<file path="src/rtl/muldiv_unit.sv">
// muldiv_unit: iterative multiply/divide unit (RV32M operation set, any even WIDTH)
// with a start/busy/done handshake and RISC-V divide corner-case results.
module muldiv_unit #(
  parameter int unsigned WIDTH = 32
) (
  input  logic             clk,
  input  logic             rst,
  input  logic             start,
  input  logic [WIDTH-1:0] SrcA,
  input  logic [WIDTH-1:0] SrcB,
  input  logic [2:0]       MulDivControl,
  output logic             busy,
  output logic             done,
  output logic [WIDTH-1:0] Result,
  output logic             Zero,
  output logic             sign_flag
);
  localparam int unsigned CNT_W = $clog2(WIDTH + 1);
  localparam int unsigned PW    = 2 * WIDTH;
  localparam logic [WIDTH-1:0] MOST_NEG = {1'b1, {(WIDTH-1){1'b0}}};

  typedef enum logic [1:0] {IDLE, CALC, FINISH} state_e;

  state_e           state_q, state_d;
  logic [CNT_W-1:0] cnt_q, cnt_d;
  logic [2:0]       op_q, op_d;
  logic [WIDTH-1:0] a_mag_q, a_mag_d;
  logic [WIDTH-1:0] b_mag_q, b_mag_d;
  logic             neg_q, neg_d;
  logic             special_q, special_d;
  logic [WIDTH-1:0] spec_res_q, spec_res_d;
  logic [PW-1:0]    acc_q, acc_d;
  logic [WIDTH-1:0] result_q, result_d;
  logic             done_q, done_d;
  logic             busy_q, busy_d;

  logic             a_signed, b_signed, a_neg, b_neg;
  logic [WIDTH-1:0] a_mag, b_mag;
  logic [WIDTH:0]   mul_sum, rem_sh, rem_diff;
  logic [PW-1:0]    prod;
  logic [WIDTH-1:0] quo, rem;

  // Operand signedness and magnitudes from the live inputs (used only on the start edge)
  always_comb begin
    a_signed = (MulDivControl == 3'b001) || (MulDivControl == 3'b010) ||
               (MulDivControl[2] && !MulDivControl[0]);
    b_signed = (MulDivControl == 3'b001) || (MulDivControl[2] && !MulDivControl[0]);
    a_neg    = a_signed && SrcA[WIDTH-1];
    b_neg    = b_signed && SrcB[WIDTH-1];
    a_mag    = a_neg ? (~SrcA + WIDTH'(1)) : SrcA;
    b_mag    = b_neg ? (~SrcB + WIDTH'(1)) : SrcB;
  end

  // One shift-add / shift-subtract step plus final sign correction of the accumulator
  always_comb begin
    mul_sum  = {1'b0, acc_q[PW-1:WIDTH]} + (acc_q[0] ? {1'b0, a_mag_q} : '0);
    rem_sh   = {acc_q[PW-1:WIDTH], acc_q[WIDTH-1]};
    rem_diff = rem_sh - {1'b0, b_mag_q};
    prod     = neg_q ? (~acc_q + PW'(1)) : acc_q;
    quo      = neg_q ? (~acc_q[WIDTH-1:0] + WIDTH'(1)) : acc_q[WIDTH-1:0];
    rem      = neg_q ? (~acc_q[PW-1:WIDTH] + WIDTH'(1)) : acc_q[PW-1:WIDTH];
  end

  // Next-state and datapath update; special cases load a terminal count and skip the iterations
  always_comb begin
    state_d    = state_q;
    cnt_d      = cnt_q;
    op_d       = op_q;
    a_mag_d    = a_mag_q;
    b_mag_d    = b_mag_q;
    neg_d      = neg_q;
    special_d  = special_q;
    spec_res_d = spec_res_q;
    acc_d      = acc_q;
    result_d   = result_q;
    done_d     = 1'b0;
    unique case (state_q)
      IDLE: begin
        if (start) begin
          op_d       = MulDivControl;
          a_mag_d    = a_mag;
          b_mag_d    = b_mag;
          neg_d      = (MulDivControl[2] && MulDivControl[1]) ? a_neg : (a_neg ^ b_neg);
          acc_d      = MulDivControl[2] ? {{WIDTH{1'b0}}, a_mag} : {{WIDTH{1'b0}}, b_mag};
          cnt_d      = '0;
          special_d  = 1'b0;
          spec_res_d = '0;
          state_d    = CALC;
          if (MulDivControl[2] && (SrcB == '0)) begin
            special_d  = 1'b1;
            spec_res_d = MulDivControl[1] ? SrcA : '1;
          end else if (MulDivControl[2] && !MulDivControl[0] &&
                       (SrcA == MOST_NEG) && (SrcB == '1)) begin
            special_d  = 1'b1;
            spec_res_d = MulDivControl[1] ? '0 : MOST_NEG;
          end
          if (special_d) cnt_d = CNT_W'(WIDTH);
        end
      end
      CALC: begin
        if (cnt_q == CNT_W'(WIDTH)) begin
          state_d = FINISH;
        end else begin
          cnt_d = cnt_q + CNT_W'(1);
          if (op_q[2]) begin
            acc_d = {(rem_diff[WIDTH] ? rem_sh[WIDTH-1:0] : rem_diff[WIDTH-1:0]),
                     acc_q[WIDTH-2:0], ~rem_diff[WIDTH]};
          end else begin
            acc_d = {mul_sum, acc_q[WIDTH-1:1]};
          end
        end
      end
      FINISH: begin
        done_d  = 1'b1;
        state_d = IDLE;
        if (special_q)       result_d = spec_res_q;
        else if (!op_q[2])   result_d = (op_q[1:0] == 2'b00) ? prod[WIDTH-1:0] : prod[PW-1:WIDTH];
        else                 result_d = op_q[1] ? rem : quo;
      end
      default: state_d = IDLE;
    endcase
    busy_d = (state_d != IDLE);
  end

  // State and datapath registers with asynchronous reset
  always_ff @(posedge clk or posedge rst) begin
    if (rst) begin
      state_q    <= IDLE;
      cnt_q      <= '0;
      op_q       <= '0;
      a_mag_q    <= '0;
      b_mag_q    <= '0;
      neg_q      <= 1'b0;
      special_q  <= 1'b0;
      spec_res_q <= '0;
      acc_q      <= '0;
      result_q   <= '0;
      done_q     <= 1'b0;
      busy_q     <= 1'b0;
    end else begin
      state_q    <= state_d;
      cnt_q      <= cnt_d;
      op_q       <= op_d;
      a_mag_q    <= a_mag_d;
      b_mag_q    <= b_mag_d;
      neg_q      <= neg_d;
      special_q  <= special_d;
      spec_res_q <= spec_res_d;
      acc_q      <= acc_d;
      result_q   <= result_d;
      done_q     <= done_d;
      busy_q     <= busy_d;
    end
  end

  assign busy      = busy_q;
  assign done      = done_q;
  assign Result    = result_q;
  assign Zero      = (result_q == '0);
  assign sign_flag = result_q[WIDTH-1];

endmodule

</file>
<file path="config.mk">
export PLATFORM = ihp-sg13g2
export DESIGN_NAME = muldiv_unit
export DESIGN_NICKNAME = d
export VERILOG_FILES = /design/src/rtl/muldiv_unit.sv
export SDC_FILE = /design/constraint.sdc
export NUM_CORES = 1
export LEC_CHECK = 0
export BUFFER_PORTS_ARGS = -buffer_cell sg13g2_buf_2
export CAP_MARGIN = 20
export CORE_UTILIZATION = 55
export DETAILED_ROUTE_END_ITERATION = 16
export PLACE_DENSITY = 0.74
export SLEW_MARGIN = 20
export SYNTH_ARGS = -nofsm -noshare
export SYNTH_HDL_FRONTEND = slang
export SYNTH_SLANG_ARGS = --single-unit
</file>
<file path="constraint.sdc">
create_clock -name clk -period 13.3 [get_ports clk]
set_clock_uncertainty 0.05 [all_clocks]
set_input_delay 1.995 -clock clk [delete_from_list [all_inputs] [get_ports clk]]
set_output_delay 1.995 -clock clk [all_outputs]
set_load 0.01 [all_outputs]
</file>
==> run summary <==
SYNTHESIS
---------------------------------------------------------------------------------
Sequential-to-total area share from yosys stat                             32.08%
Total number of yosys warnings                                                  1
Post-synthesis register bit count                                             207
Mux contribution to synthesized area                                       2.583%
Mapped Avg Cell Area                                                    13.19 um2
Simple-gate area share of the yosys netlist                                24.80%
Unique cell type count in the Yosys netlist                                    38
Synth area leaders                                                   dfrbpq_1 32%, o21ai_1 8.0%, xnor2_1 7.6%
Portion of synthesized cell area occupied by the leading cell type         32.08%
Number of instances in the synthesized netlist                              2,396
Fraction of synthesized cell area in xor and xnor cells                    10.01%
Largest area contributor in the netlist                                  dfrbpq_1
Mapped Nets                                                                 2,466
Area of the mapped netlist                                            0.03161 mm2
Compound-gate portion of the synthesized area                              20.72%
Main combinational cell family by area after synthesis               simple AND/OR/NAND/NOR gates

LAYOUT
---------------------------------------------------------------------------------
Commonest non-fill, non-tap cell in the layout                            o21ai_1
Share of cells above drive strength 1                                      7.777%
Layout filler cell count                                                    3,199
Most frequent cells in the layout                                    279 x o21ai_1, 274 x nand2_1, 225 x buf_1, 207 x dfrbpq_1, 178 x a21oi_1
Area growth syn-to-layout                                                  4.305%
Layout Cells excl Fill                                                      2,443
Net count, final                                                            2,512
Final standard cell area without fillers                              0.03297 mm2
Count of antenna diodes in the layout                                           0

FLOORPLANNING
---------------------------------------------------------------------------------
Cell Rows                                                                      63
Area of the core                                                      0.05693 mm2
Total number of tap cells                                                       0
Die W                                                                    274.7 um
Starting utilization of the core area                                      55.53%
I/O pins                                                                      106
Floorplan die area                                                    0.07548 mm2
Die Height                                                               274.7 um

SETUP PATH
---------------------------------------------------------------------------------
Reg-to-Reg End                                                          acc_q[42]
Startpoint type of the worst setup path                                 input pin
Register-to-Register Path Depth                                                16
Endpoint kind of the worst setup timing path                                 flop
Largest driver fanout on the critical path                                      8
Worst EP required                                                        13.44 ns
Critical path type                                                   input pin to flop
RR Startpoint                                                           acc_q[31]
WP data arrival                                                           4.98 ns
Register-to-register setup slack                                          9.56 ns

ROUTING
---------------------------------------------------------------------------------
Metal4 wire length                                                       6.221 mm
Metal3 WL                                                                33.58 mm
Count of vias placed by the detailed router                                17.58k
Detailed-routing wirelength on Metal2                                    38.13 mm
Total length of routed wires                                             78.03 mm
Vias per inst                                                               7.197
Total iterations of the first detailed-routing run                              5
1st-iter DRT viols                                                          1,452
Detailed-route wire length per cell                                      31.94 um
Count of nets left with antenna violations after detail routing                 0
DRC viols                                                                       0

GLOBAL ROUTING
---------------------------------------------------------------------------------
Final global-route overflow total                                               0
Global-route wire length before repair                                   117.3 mm
Antenna violations before repair                                                0
Number of global-route vias before repair                                  16.46k
Maximum number of pins on one net before global-route repair                    9
Overall fraction of global-route tracks in use                             13.01%

TIMING
---------------------------------------------------------------------------------
Worst relative slew slack                                                  74.23%
Worst Max-Slew Pin Slew                                                 0.6463 ns
Max-fanout violation count                                                      0
Final TNS setup                                                              0 ns
Total of endpoints with negative setup slack in the final report                0
Maximum achievable frequency                                            206.7 MHz
Final hold violations                                                           0
Worst hold slack                                                        0.2433 ns
Final min period                                                         4.838 ns
Unrepaired setup endpoints after global routing                             false
Final cycle utilization of the critical path                               36.38%
Count of final max-slew check failures                                          0

PWR
---------------------------------------------------------------------------------
Leakage component of the power                                            1655 nW
Ratio of total power to cell area                                    114.8 mW/mm2
Portion of total power attributed to the clock network                      13.9%
Flop pwr share                                                              36.3%
Cell Int Power                                                           2.253 mW
Switching Power                                                          1.531 mW
Part of the total power dissipated in combinational logic                   49.7%
Fraction of power spent switching nets                                     40.45%
VDD IR max                                                                5346 uV

CLOCK TREE
---------------------------------------------------------------------------------
Number of buffers added to fix hold violations after cts                        0
Buffer levels on the longest clock path                                         3
CTS tree                                                                    built
Count of buffers added by post-CTS timing repair for setup                      0
Clock-pin slew on the worst setup and hold paths                          0.03 ns
Resized cells post-CTS                                                          0
TritonCTS Buffers                                                              31
Number of levels the H-tree was split into                                      2
Cell at the root of the clock tree                                          buf_8
Latest clock arrival within the worst-skew pair                           0.31 ns
Clock sink total                                                              207

MIN PATH
---------------------------------------------------------------------------------
Path type of the worst min-delay path                                flop to flop
Cell depth of the worst min-delay path                                          2
Min-Delay Startpoint                                                   Result[17]
Endpoint, Worst Hold                                                   Result[17]

PLACED DESIGN
---------------------------------------------------------------------------------
Half-perimeter wire length after detailed placement                      63.10 mm
Count of input and output buffers                                             105
Instance area after placement                                         0.03158 mm2
Gp weighted congestion                                                     0.5530
Number of cells after detailed placement                                    2,409

FLOW RUN
---------------------------------------------------------------------------------
Maxcap violations                                                               0

RUN STATUS
---------------------------------------------------------------------------------
Run status                                                           finished, final reports clean

[final cells by class]
class / instances / area [um2] / share of cell area [%]
sequential: 207 / 10140 / 30.75
multi-input combinational: 1785 / 18370 / 55.73
inverter: 87 / 479.0 / 1.453
clock inverter: 1 / 5.443 / 0.01651
timing repair buffer: 330 / 2586 / 7.841
clock buffer: 33 / 1388 / 4.210
[metrics by stage]
stage	worst slack [ns]	utilization [%]	power (mW)
global placement	8.376	55.48	3.148
finish	8.462	57.92	3.786
floorplan	7.540	-	2.803
detailed placement	8.280	55.48	3.209
CTS	8.605	57.92	3.740
global route	8.274	57.92	4.012
[flip-flops by register name (all words and copies together) (netlist names)]
signal	count
special_q	1
Result	32
neg_q	1
cnt_q	6
busy	1
acc_q	64
a_mag_q	32
state_q	2
spec_res_q	32
b_mag_q	32
op_q	3
done	1
[cell usage after synthesis]
cell type  number
o21ai_1       279
nand2_1       274
buf_1         269
dfrbpq_1      207
a21oi_1       178
nor2_1        172
xnor2_1       166
inv_1          86
nand3_1        84
a22oi_1        75
a21o_1         59
a221oi_1       56
xor2_1         52
nor3_1         48
mux2_1         45
nand2b_1       43
and2_1         37
nor2b_1        31
nor3_2         31
buf_2          24
nor4_1         24
or2_1          23
and3_1         22
nand3b_1       21
nand4_1        20
or3_1          14
buf_4          13
buf_8          11
nor4_2         10
or4_1           8
and4_1          3
nand2b_2        3
a21oi_2         2
and3_2          2
inv_4           1
nand2_2         1
nor2_2          1
nor2b_2         1
[worst max-delay path, stage by stage]
cell      delay, ns
buf_2          0.10
nor4_2         0.19
nand4_1        0.23
nor4_2         0.32
nand4_1        0.32
nor3_2         0.27
and3_2         0.24
nand3b_1       0.14
nor2_2         0.09
nand2b_2       0.07
or4_1          0.32
buf_1          0.22
buf_1          0.23
nor3_2         0.14
a21o_1         0.09
[cells by family (layout without fill, tap and decap cells)]
| logic type | after synthesis | after routing |
|---|---|---|
| AND/OR/NAND/NOR | 873 | 873 |
| AO/OA/AOI/OAI | 649 | 649 |
| buffers and inverters | 404 | 451 |
| XOR/XNOR | 218 | 218 |
| flip-flops | 207 | 207 |
| multiplexers | 45 | 45 |
[how the worst max path moves through the flow]
stage | from | to | slack, ns | depth (start not counted)
after global placement | SrcB[0] | spec_res_q[30] | 8.38 | 15
final | SrcB[0] | spec_res_q[20] | 8.46 | 15
after detailed placement | SrcB[0] | spec_res_q[20] | 8.28 | 15
after global routing | SrcB[0] | spec_res_q[20] | 8.27 | 15
after floorplan | rst | Result[0] | 7.54 | 1
after CTS | SrcB[0] | spec_res_q[20] | 8.61 | 15
[routing by layer]
layer	vias to the layer above	track usage (%)	share of wire, %
Metal1	8376	-	-
Metal2	8294	32.87	49
Metal3	899	19.94	43
Metal4	14	0.6166	8.0
Metal5	-	0	0.12
[power by group through the flow]
stage | Clock (mW) | Combinational (mW) | Sequential, mW
after floorplan | 0 | 1.57 | 1.23
after global placement | 0 | 1.78 | 1.37
after detailed placement | 0 | 1.83 | 1.38
after CTS | 0.524 | 1.85 | 1.37
after global routing | 0.547 | 2.07 | 1.40
final | 0.528 | 1.88 | 1.38
(Power assumes the default switching activity.)
